===== config.mk =====
export PLATFORM = ihp-sg13g2
export DESIGN_NAME = traffic_intersection_ctrl
export DESIGN_NICKNAME = d
export VERILOG_FILES = /design/src/rtl/traffic_intersection_ctrl.sv
export SDC_FILE = /design/constraint.sdc
export NUM_CORES = 1
export LEC_CHECK = 0
export ABC_AREA = 1
export ABC_CLOCK_PERIOD_IN_PS = 1300
export BUFFER_PORTS_ARGS = -buffer_cell sg13g2_buf_1
export CAP_MARGIN = 20
export CORE_UTILIZATION = 30
export DETAILED_ROUTE_END_ITERATION = 12
export SYNTH_ARGS = -nofsm -noshare
export SYNTH_HDL_FRONTEND = slang
export SYNTH_SLANG_ARGS = --single-unit

===== constraint.sdc =====
create_clock -name clk -period 1.3 [get_ports clk]
set_input_delay 0.13 -clock clk [delete_from_list [all_inputs] [get_ports clk]]
set_output_delay 0.13 -clock clk [all_outputs]
set_load 0.02 [all_outputs]

===== src/rtl/traffic_intersection_ctrl.sv =====
// Two-road (NS/EW) intersection controller.
// Timed green/yellow/all-red phases advanced by an external tick strobe, with a
// latched pedestrian request that can shorten green and insert a walk phase,
// plus a flashing maintenance mode entered from an all-red clearance.
// Light encoding: RED=00, YELLOW=01, GREEN=10, OFF=11.
module traffic_intersection_ctrl #(
    parameter int CNT_W       = 8,
    parameter int T_GREEN     = 20,
    parameter int T_MIN_GREEN = 6,
    parameter int T_YELLOW    = 4,
    parameter int T_ALLRED    = 2,
    parameter int T_WALK      = 10
) (
    input  logic       clk,
    input  logic       reset,
    input  logic       tick,
    input  logic       ped_req,
    input  logic       flash_en,
    output logic [1:0] ns_light,
    output logic [1:0] ew_light,
    output logic       walk,
    output logic       ped_pend,
    output logic [2:0] phase
);

    typedef enum logic [2:0] {
        NS_G  = 3'd0,
        NS_Y  = 3'd1,
        AR_A  = 3'd2,
        EW_G  = 3'd3,
        EW_Y  = 3'd4,
        AR_B  = 3'd5,
        WALK  = 3'd6,
        FLASH = 3'd7
    } state_t;

    localparam logic [1:0] RED    = 2'b00;
    localparam logic [1:0] YELLOW = 2'b01;
    localparam logic [1:0] GREEN  = 2'b10;
    localparam logic [1:0] OFF    = 2'b11;

    // Last timer value of each phase: a phase of T ticks exits when timer == T-1.
    localparam logic [CNT_W-1:0] GREEN_LAST  = CNT_W'(T_GREEN - 1);
    localparam logic [CNT_W-1:0] MIN_LAST    = CNT_W'(T_MIN_GREEN - 1);
    localparam logic [CNT_W-1:0] YELLOW_LAST = CNT_W'(T_YELLOW - 1);
    localparam logic [CNT_W-1:0] ALLRED_LAST = CNT_W'(T_ALLRED - 1);
    localparam logic [CNT_W-1:0] WALK_LAST   = CNT_W'(T_WALK - 1);

    state_t             state_reg, state_next;
    logic [CNT_W-1:0]   timer_reg, timer_next;
    logic               next_dir_reg, next_dir_next;   // 0: NS green follows, 1: EW green follows
    logic               ped_pend_reg, ped_pend_next;
    logic               blink_reg, blink_next;
    logic [1:0]         ns_light_reg, ew_light_reg;
    logic               walk_reg;
    logic               done;
    logic               ped_any;
    logic [4:0]         lamps_next;

    // Signal-head decode for a given state; {ns, ew, walk}.
    function automatic logic [4:0] decode(input state_t s, input logic b);
        logic [1:0] ns;
        logic [1:0] ew;
        logic       wk;
        ns = RED;
        ew = RED;
        wk = 1'b0;
        case (s)
            NS_G:    ns = GREEN;
            NS_Y:    ns = YELLOW;
            EW_G:    ew = GREEN;
            EW_Y:    ew = YELLOW;
            WALK:    wk = 1'b1;
            FLASH: begin
                ns = b ? YELLOW : OFF;
                ew = b ? RED : OFF;
            end
            default: ;
        endcase
        return {ns, ew, wk};
    endfunction

    // Next-state, timer, direction memory, pedestrian latch and blink logic.
    always_comb begin
        state_next    = state_reg;
        timer_next    = timer_reg;
        next_dir_next = next_dir_reg;
        ped_pend_next = ped_pend_reg;
        blink_next    = blink_reg;
        done          = 1'b0;
        // A request arriving on the all-red exit tick still diverts into WALK.
        ped_any       = ped_pend_reg | ped_req;

        case (state_reg)
            NS_G, EW_G: done = (timer_reg == GREEN_LAST) ||
                               (ped_pend_reg && (timer_reg >= MIN_LAST));
            NS_Y, EW_Y: done = (timer_reg == YELLOW_LAST);
            AR_A, AR_B: done = (timer_reg == ALLRED_LAST);
            WALK:       done = (timer_reg == WALK_LAST);
            FLASH:      done = !flash_en;
            default:    done = 1'b0;
        endcase

        if (tick) begin
            if (done) begin
                timer_next = '0;
                case (state_reg)
                    NS_G: state_next = NS_Y;
                    NS_Y: state_next = AR_A;
                    EW_G: state_next = EW_Y;
                    EW_Y: state_next = AR_B;
                    AR_A, AR_B: begin
                        next_dir_next = (state_reg == AR_A);
                        if (flash_en)
                            state_next = FLASH;
                        else if (ped_any)
                            state_next = WALK;
                        else
                            state_next = (state_reg == AR_A) ? EW_G : NS_G;
                    end
                    WALK:  state_next = next_dir_reg ? EW_G : NS_G;
                    FLASH: begin
                        state_next    = AR_B;
                        next_dir_next = 1'b0;
                    end
                    default: state_next = AR_B;
                endcase
            end else if (state_reg != FLASH) begin
                timer_next = timer_reg + CNT_W'(1);
            end
            if (state_reg == FLASH)
                blink_next = ~blink_reg;
        end

        if ((state_next == FLASH) && (state_reg != FLASH))
            blink_next = 1'b0;

        // Requests are dropped while walking and on the clk that enters WALK.
        if ((state_next == WALK) && (state_reg != WALK))
            ped_pend_next = 1'b0;
        else if ((state_reg != WALK) && ped_req)
            ped_pend_next = 1'b1;
    end

    assign lamps_next = decode(state_next, blink_next);

    // State and output registers; reset forces the all-red clearance at once.
    always_ff @(posedge clk or posedge reset) begin
        if (reset) begin
            state_reg    <= AR_B;
            timer_reg    <= '0;
            next_dir_reg <= 1'b0;
            ped_pend_reg <= 1'b0;
            blink_reg    <= 1'b0;
            ns_light_reg <= RED;
            ew_light_reg <= RED;
            walk_reg     <= 1'b0;
        end else begin
            state_reg    <= state_next;
            timer_reg    <= timer_next;
            next_dir_reg <= next_dir_next;
            ped_pend_reg <= ped_pend_next;
            blink_reg    <= blink_next;
            ns_light_reg <= lamps_next[4:3];
            ew_light_reg <= lamps_next[2:1];
            walk_reg     <= lamps_next[0];
        end
    end

    assign ns_light = ns_light_reg;
    assign ew_light = ew_light_reg;
    assign walk     = walk_reg;
    assign ped_pend = ped_pend_reg;
    assign phase    = state_reg;

endmodule

==> results of run 1 <==
-- worst min-delay path by stage --
stage / startpoint / to / slack (ns) / depth (start not counted)
detailed placement: timer_reg[4] / timer_reg[4] / 0.28 / 2
global route: ped_req / ped_pend / 0.16 / 3
CTS: ped_req / ped_pend / 0.16 / 3
finish: ped_req / ped_pend / 0.16 / 3
floorplan: timer_reg[4] / timer_reg[4] / 0.26 / 2
global placement: timer_reg[4] / timer_reg[4] / 0.28 / 2
-- worst max-delay path: cells and delay by family, from the launching register on --
family	cells	cell delay, ns
flip-flops	1	0.21
AO/OA/AOI/OAI	2	0.19
AND/OR/NAND/NOR	9	0.64
buffers and inverters	2	0.21
-- cell usage in the layout (no fill, tap or decap), types with 2 or more instances in the layout --
cell type	n
a21oi_1	3
a21oi_2	4
a22oi_1	3
buf_1	56
buf_2	4
buf_4	6
dfrbpq_1	13
dfrbpq_2	6
inv_1	14
inv_2	9
inv_4	2
nand2_1	16
nand2_2	20
nand3_1	11
nand4_1	3
nor2_1	12
nor2_2	10
nor2b_1	2
nor2b_2	2
nor3_1	3
nor3_2	4
o21ai_1	9
xnor2_1	2
-- routing by layer --
| metal | GRT usage [%] | wire length, um | vias up |
|---|---|---|---|
| Metal3 | 7.04 | 1730 | 19 |
| Metal1 | - | - | 635 |
| Metal5 | 0 | 0 | - |
| Metal2 | 11.1 | 2380 | 497 |
| Metal4 | 0.0340 | 83 | 0 |
-- power breakdown --
part / internal, mW / switching, mW
Combinational: 0.646 / 0.879
Sequential: 1.10 / 0.106
Clock: 0.161 / 0.142
-- final cells by class --
type,count,area [um2],area share [%]
multi-input combinational,107,1060,39.1
sequential,19,942,34.6
timing repair buffer,60,466,17.1
inverter,24,158,5.80
clock buffer,7,87.1,3.20
clock inverter,1,5.44,0.200
-- what timing repair did --
item | 4_1_cts | 5_1_grt
cloned | 0 | 0
setup buffers | 5 | 8
resized for setup | 14 | 23
pin swaps | 7 | 12
setup endpoints to repair | 8 | 17
-- cells by family after synthesis --
| group | Yosys count | share of synthesized area, % |
|---|---|---|
| XOR/XNOR | 3 | 2.10 |
| flip-flops | 19 | 44.8 |
| AND/OR/NAND/NOR | 85 | 36.4 |
| buffers and inverters | 25 | 7.87 |
| AO/OA/AOI/OAI | 19 | 8.82 |
==> flow_summary.yaml, run 1 <==
clock_network:
  cts_hold_buf: 0
  clock_sinks: 19
  cts_buffers: 5
  cts_tree: "done"
  worstSkewPairLatency_ns: 0.19
  clockRootBuffer: "buf_4"
  cts.htree.levels: 2
  clockBufferDepth: 2
  path_clk_slew_ns: 0.04
layout:
  fillers: 428
  fin_cells: 218
  nets: 222
  diodes: 0
  stdcell_area_um2: 2720
  area_growth_pct: 31.1
  largest_reg_flops: 8
  drive_above_1_share_pct: 31.2
  final_util_pct: 41.5
synth:
  yosysWarnings: 1
  syn_nets: 156
  synth_top_cell_by_area: "dfrbpq_1"
  synth.most_common_cell: "nand2_1"
  synth_top_area_share_pct: 44.8
  syn_avg_cell_area_um2: 13.7
  netlist_instances: 151
  synth_common_cells: "nand2_1, dfrbpq_1, inv_1"
  yosysSeqAreaShare_pct: 44.8
  synthFlopType: "dfrbpq_1"
  synth-seq-cells: 19
  yosysUniqueCellTypes: 23
  synthTopCellsByArea: "dfrbpq_1, nand2_1, nand2_2"
  netlist_area_um2: 2080
pwr:
  p_leak_nw: 251
  pwr_density_cell_nw_per_um2: 1120
  finalPower_mw: 3.04
  peakVddDrop_v: 0.00680
timing:
  maxSlewHeadroom_pct: 92.9
  period_share_pct: 105
  worst_slew_pin_slew_ns: 0.178
  fin_crit_ns: 1.36
  max_freq_ghz: 0.733
  clock_skew_ns: 0.00899
  worst_slack_ns: -0.0640
  drv_fanout: 0
  holdWs_ns: 0.161
  setup_viol: 7
  drv_slew: 0
  hold_violations: 0
  tns_ns: -0.249
  grt_setup_unrepaired: "true"
placed_design:
  place_area_um2: 2420
  numPortBuffers: 13
  gp_congestion: 0.467
  dp_worst_setup_slack_ns: -0.0872
  hpwl_um: 3150
  dp.cells: 199
worst_setup_path:
  worstRegToRegCells: 13
  critical_path.endpoint_type: "flop"
  crit_path_cell_trace: "nor2_2 -> nand2_2 -> nand3_1 -> nand2_1 -> nand2_2 -> nand2_2 -> nand2_2 -> nand2_2 -> o21ai_1 -> buf_4 -> nand3_1 -> inv_2 -> a21oi_2"
  critPathMaxStageDelay_ns: 0.21
  critPathMaxFanout: 7
  cp.arrival_ns: 1.44
  r2r_start: "phase[0]"
  crit_path_top_delay_cell: "dfrbpq_2"
  endpoint: "ped_pend"
  cpMostUsedCell: "nand2_2"
  crit_path_start: "phase[0]"
  cp-start-kind: "flop"
  crit_type: "flop to flop"
  reg2reg_to: "ped_pend"
  regToRegSetupSlack_ns: -0.06
  cp.required_ns: 1.38
drt:
  drtPass1Iterations: 4
  vias: 1151
  drcViolationCount: 0
  drt_iter0_markers: 49
  postRouteAntennaNets: 0
  wl_um: 4190
  via_per_inst: 5.28
  wl_per_cell_um: 19.2
status:
  outcome: "finished with violations"
  violations: "setup timing"
floorplanning:
  core_um2: 6550
  ios: 14
  die_x_um: 118
  floorplan.initialDensity_pct: 31.7
  die_y_um: 118
  n_tap_cell: 0
  fp-row-count: 21
  fp.dieArea_um2: 14000
run:
  maxCapViolations: 0
global_routing:
  grt_usage_pct: 4.42
  grt_pass1_vias: 1223
  antenna_found_initial: 0
  grt_max_degree: 8
  gr-total-overflow: 0
  grt_pass1_wl_um: 6890
min_path:
  hp-class: "input port to flop"
(Power assumes the default switching activity.)
==> run 2, diff against run 1 <==
--- a/config.mk
+++ b/config.mk
@@ -7,7 +7,7 @@
 export LEC_CHECK = 0
 export ABC_AREA = 1
 export ABC_CLOCK_PERIOD_IN_PS = 1300
-export BUFFER_PORTS_ARGS = -buffer_cell sg13g2_buf_1
+export BUFFER_PORTS_ARGS = -buffer_cell sg13g2_buf_2
 export CAP_MARGIN = 20
 export CORE_UTILIZATION = 30
 export DETAILED_ROUTE_END_ITERATION = 12
==> run 2 against run 1 <==
Compared with the run above:
- the flow still finishes with violations (setup timing)
- first-iteration DRC count increased by 27%
- cell count decreased by 0.92%
- cell area decreased by 1.5%
- critical endpoint is now ns_light[0]
- largest power group unchanged
==> flow_summary.yaml, run 2 (synthesis results as in run 1) <==
placed_design:
  hpwl_um: 3120
  gp_congestion: 0.470
  place_area_um2: 2450
  dp.cells: 200
  numPortBuffers: 13
  dp_worst_setup_slack_ns: -0.0567
timing:
  drv_fanout: 0
  fin_crit_ns: 1.35
  grt_setup_unrepaired: "true"
  drv_slew: 0
  setup_viol: 5
  holdWs_ns: 0.154
  max_freq_ghz: 0.741
  tns_ns: -0.206
  worst_slew_pin_slew_ns: 0.222
  period_share_pct: 104
  hold_violations: 0
  maxSlewHeadroom_pct: 91.1
  worst_slack_ns: -0.0502
  clock_skew_ns: 0.00275
pwr:
  peakVddDrop_v: 0.0112
  p_leak_nw: 253
  finalPower_mw: 2.95
  pwr_density_cell_nw_per_um2: 1100
min_path:
  min_to: "ped_pend"
  min_from: "ped_req"
  hp-class: "input port to flop"
  min_path_cells: 3
layout:
  drive_above_1_share_pct: 31.9
  final_common_cell: "buf_1"
  fin_cells: 216
  final_cell_mix: "buf_1, nand2_1, nand2_2, inv_1, buf_2"
  area_growth_pct: 29.1
  stdcell_area_um2: 2680
  largest_reg_flops: 8
  nets: 220
  final_util_pct: 40.9
  diodes: 0
worst_setup_path:
  cp-start-kind: "flop"
  path_buf_inv: 3
  critical_path.endpoint_type: "flop"
  cpMostUsedCell: "nand2_2"
  critPathMaxFanout: 6
  critPathMaxStageDelay_ns: 0.23
  r2r_start: "phase[0]"
  cp_top_family: "simple AND/OR/NAND/NOR gates"
  reg2reg_to: "ns_light[0]"
  cp.arrival_ns: 1.42
  crit_path_top_delay_cell: "dfrbpq_2"
  crit_path_cell_trace: "nor2_2 -> nor3_1 -> nand2_2 -> nor2_2 -> nor2b_2 -> nand2_2 -> nand2_2 -> buf_2 -> nand2_1 -> nand2_2 -> buf_4 -> inv_4 -> nand2_1 -> a21oi_1"
  regToRegSetupSlack_ns: -0.05
  worstRegToRegCells: 14
  crit_type: "flop to flop"
  cp.required_ns: 1.37
drt:
  drt_iter0_markers: 62
  vias: 1139
  top_layer: "Metal4"
  drtPass1Iterations: 4
  postRouteAntennaNets: 0
  metal4WireLength_um: 45
  via_per_inst: 5.27
  wl_um: 3970
  wl_per_cell_um: 18.4
  routedLengthmetal2_um: 2140
  wl_metal3_um: 1790
  drcViolationCount: 0
floorplanning:
  floorplan.initialDensity_pct: 31.7
  die_x_um: 118
  fp-row-count: 21
  core_um2: 6550
  n_tap_cell: 0
  die_y_um: 118
  ios: 14
  fp.dieArea_um2: 14000
clock_network:
  cts_hold_buf: 0
  path_clk_slew_ns: 0.04
  cts_tree: "done"
  cts.htree.levels: 2
  clockRootBuffer: "buf_4"
  clock_sinks: 19
  worstSkewPairLatency_ns: 0.19
  cts_buffers: 5
  clockBufferDepth: 2
global_routing:
  grt_usage_pct: 4.31
  antenna_found_initial: 0
  grt_pass1_vias: 1165
  gr-total-overflow: 0
  grt_pass1_wl_um: 6800
  grt_max_degree: 9
run:
  maxCapViolations: 0
status:
  outcome: "finished with violations"
  violations: "setup timing"
==> run 2: cell count changes in the layout (fill, tap and decap cells not counted), moves of 3 or more <==
cell	before	now
buf_1	56	42
buf_2	4	16
nand2_1	16	20
nand2_2	20	16
inv_2	9	6
==> run 2: timing repair <==
action,CTS,global route
setup endpoints to repair,8,17
gates resized for setup,11,12
setup buffers,6,4
pin swaps,5,4
cloned,0,0
==> run 2: how the worst max path moves through the flow <==
stage / from / to / cells past startpoint
floorplan: phase[0] / ped_pend / 14
global placement: phase[0] / ped_pend / 12
detailed placement: timer_reg[6] / ew_light[0] / 16
CTS: timer_reg[7] / ew_light[0] / 16
global route: timer_reg[6] / ew_light[1] / 14
finish: phase[0] / ns_light[0] / 14
==> run 2: layout make-up <==
cell class / count / area, um2
timing repair buffer: 58 / 464
inverter: 24 / 158
fill: 431 / 3870
clock inverter: 1 / 5.44
clock buffer: 7 / 87.1
sequential: 19 / 940
multi-input combinational: 107 / 1030
==> run 2: power breakdown <==
group | internal [mW] | switching, mW | total [mW]
combinational | 0.620 | 0.827 | 1.45
sequential | 1.10 | 0.108 | 1.21
clock | 0.161 | 0.133 | 0.294
total | 1.88 | 1.07 | 2.95
==> run 2: worst register-to-register path, stage delays in order (launching register included) <==
cell and delay, ns:
dfrbpq_2 0.23, nor2_2 0.08, nor3_1 0.16, nand2_2 0.08
nor2_2 0.07, nor2b_2 0.04, nand2_2 0.05, nand2_2 0.06
buf_2 0.09, nand2_1 0.04, nand2_2 0.08, buf_4 0.09
inv_4 0.03, nand2_1 0.05, a21oi_1 0.07
==> run 2: per-layer routing <==
| layer | vias up | track usage, % |
|---|---|---|
| Metal1 | 625 | - |
| Metal2 | 499 | 10.7 |
| Metal3 | 15 | 6.99 |
| Metal4 | 0 | 0 |
| Metal5 | - | 0 |
==> run 3, diff against run 2 <==
--- a/config.mk
+++ b/config.mk
@@ -9,8 +9,10 @@
 export ABC_CLOCK_PERIOD_IN_PS = 1300
 export BUFFER_PORTS_ARGS = -buffer_cell sg13g2_buf_2
 export CAP_MARGIN = 20
-export CORE_UTILIZATION = 30
+export CORE_UTILIZATION = 52
 export DETAILED_ROUTE_END_ITERATION = 12
+export PLACE_DENSITY = 0.76
+export SKIP_CTS_REPAIR_TIMING = 1
 export SYNTH_ARGS = -nofsm -noshare
 export SYNTH_HDL_FRONTEND = slang
 export SYNTH_SLANG_ARGS = --single-unit
==> run 3 against run 2 <==
Compared with the run above:
- the run still ends with setup timing unresolved
- non-clock buffer count fell by 3
- power decreased by 1.4%
- die area shrank 31%
- first-iteration DRC count up 89%
- global-route usage rose by 1.9 points
- count of clock-buffer cells in the layout unchanged
- largest cell class unchanged
- highest routed layer unchanged
==> flow_summary.yaml, run 3 (synthesis results as in run 1) <==
status:
  outcome: "finished with violations"
  violations: "setup timing"
min_path:
  hp-class: "input port to flop"
  min_path_cells: 3
timing:
  clock_skew_ns: 0.00598
  hold_violations: 0
  drv_slew: 0
  holdWs_ns: 0.154
  setup_viol: 10
  drv_fanout: 0
  fin_crit_ns: 1.40
  grt_setup_unrepaired: "true"
  worst_slack_ns: -0.104
  max_freq_ghz: 0.712
  period_share_pct: 108
  worst_slew_pin_slew_ns: 0.242
  maxSlewHeadroom_pct: 90.3
drt:
  wl_metal3_um: 1620
  drcViolationCount: 0
  routedLengthmetal2_um: 2190
  via_per_inst: 5.59
  drt_iter0_markers: 117
  wl_um: 4100
  wl_per_cell_um: 19.3
  postRouteAntennaNets: 0
  metal4WireLength_um: 289
  vias: 1191
  drtPass1Iterations: 4
pwr:
  peakVddDrop_v: 0.0116
  p_leak_nw: 87.5
  combPwrFrac_pct: 50.9
  p_sw_mw: 1.09
  pwr_density_cell_nw_per_um2: 1110
  pwr-share-seq_pct: 41.4
  p_sw_share_pct: 37.6
  finalPower_mw: 2.91
  p_int_mw: 1.82
  clockPowerShare_pct: 7.8
worst_setup_path:
  reg2reg_to: "phase[1]"
  critPathMaxStageDelay_ns: 0.22
  crit_path_top_delay_cell: "dfrbpq_2"
  regToRegSetupSlack_ns: -0.10
  crit_path_start: "phase[0]"
  cp-start-kind: "flop"
  critPathMaxFanout: 6
  endpoint: "phase[1]"
  path_buf_inv: 7
  critical_path.endpoint_type: "flop"
  worstRegToRegCells: 15
  cpMostUsedCell: "buf_1"
  cp.arrival_ns: 1.48
  crit_type: "flop to flop"
  cp_top_family: "simple AND/OR/NAND/NOR gates"
  cp.depth: 15
  crit_path_cell_trace: "buf_2 -> inv_4 -> nand2_1 -> nor2_2 -> nand2_1 -> nor2b_2 -> nand2_2 -> nand2_2 -> buf_1 -> nand2_2 -> nand2_2 -> buf_1 -> buf_1 -> buf_1 -> buf_1"
  r2r_start: "phase[0]"
  cp.required_ns: 1.38
layout:
  drive_above_1_share_pct: 30.5
  area_growth_pct: 26.7
  nets: 217
  largest_reg_flops: 8
  multiInputGateArea_um2: 1020
  final_cell_mix: "buf_1, nand2_1, buf_2, inv_1, nand2_2"
  diodes: 0
  final_common_cell: "buf_1"
  fillers: 200
  regArea_um2: 940
floorplanning:
  fp.dieArea_um2: 9640
  fp-row-count: 16
  n_tap_cell: 0
  ios: 14
  floorplan.initialDensity_pct: 54.6
  die_x_um: 98.2
  core_um2: 3800
  die_y_um: 98.2
clock_network:
  clockRootBuffer: "buf_2"
  worstSkewPairLatency_ns: 0.19
  cts.htree.levels: 2
  path_clk_slew_ns: 0.06
  cts_buffers: 5
  clock_sinks: 19
  clockBufferDepth: 2
  cts_tree: "done"
global_routing:
  grt_usage_pct: 6.26
  gr-total-overflow: 0
  grt_max_degree: 9
  grt_pass1_vias: 1130
  grt_pass1_wl_um: 6450
  antenna_found_initial: 0
placed_design:
  gp_congestion: 0.478
  numPortBuffers: 13
  hpwl_um: 3060
run:
  maxCapViolations: 0
[run 3: worst min path at each step]
stage | endpoint | start
floorplan | timer_reg[4] | timer_reg[4]
finish | ped_pend | ped_req
CTS | ped_pend | ped_req
detailed placement | timer_reg[4] | timer_reg[4]
global route | ped_pend | ped_req
global placement | timer_reg[4] | timer_reg[4]
[run 3: power groups by stage]
| stage | Sequential [mW] | Clock, mW | Combinational, mW |
|---|---|---|---|
| floorplan | 1.24 | 0 | 0.779 |
| global placement | 1.21 | 0 | 1.20 |
| detailed placement | 1.21 | 0 | 1.24 |
| CTS | 1.20 | 0.229 | 1.25 |
| global route | 1.22 | 0.256 | 1.65 |
| finish | 1.20 | 0.226 | 1.48 |
[run 3: per-layer routing]
metal	track usage [%]	vias up	part of all wire (%)
Metal1	-	621	-
Metal2	16.7	520	53
Metal3	8.86	50	39
Metal4	0.571	0	7.0
Metal5	0	-	0
[run 3: final cells by class]
type	count	area share, %
Clock inverter	1	0.207
Clock buffer	7	2.28
Inverter	24	5.80
Timing Repair Buffer	55	17.0
Sequential cell	19	35.7
Multi-Input combinational cell	107	38.9
[run 3: worst register-to-register path, delay by kind of cell, from the launching register on]
family | cells | stage delay (ns)
flip-flops | 1 | 0.22
buffers and inverters | 7 | 0.50
AND/OR/NAND/NOR | 8 | 0.57
[run 3: per-stage QoR]
stage | instance area [um2] | TNS, ns | instances | setup slack, ns | util [%]
3_3_place_gp | 2410 | -0.0325 | 193 | -0.0142 | 63.3
6_report | 2630 | -0.557 | 213 | -0.104 | 69.1
4_1_cts | 2470 | -0.444 | 201 | -0.0928 | 65.0
2_1_floorplan | 2080 | 0 | 151 | 0.0143 | -
3_5_place_dp | 2410 | -0.308 | 193 | -0.0844 | 63.3
5_1_grt | 2630 | -1.88 | 213 | -0.222 | 69.1
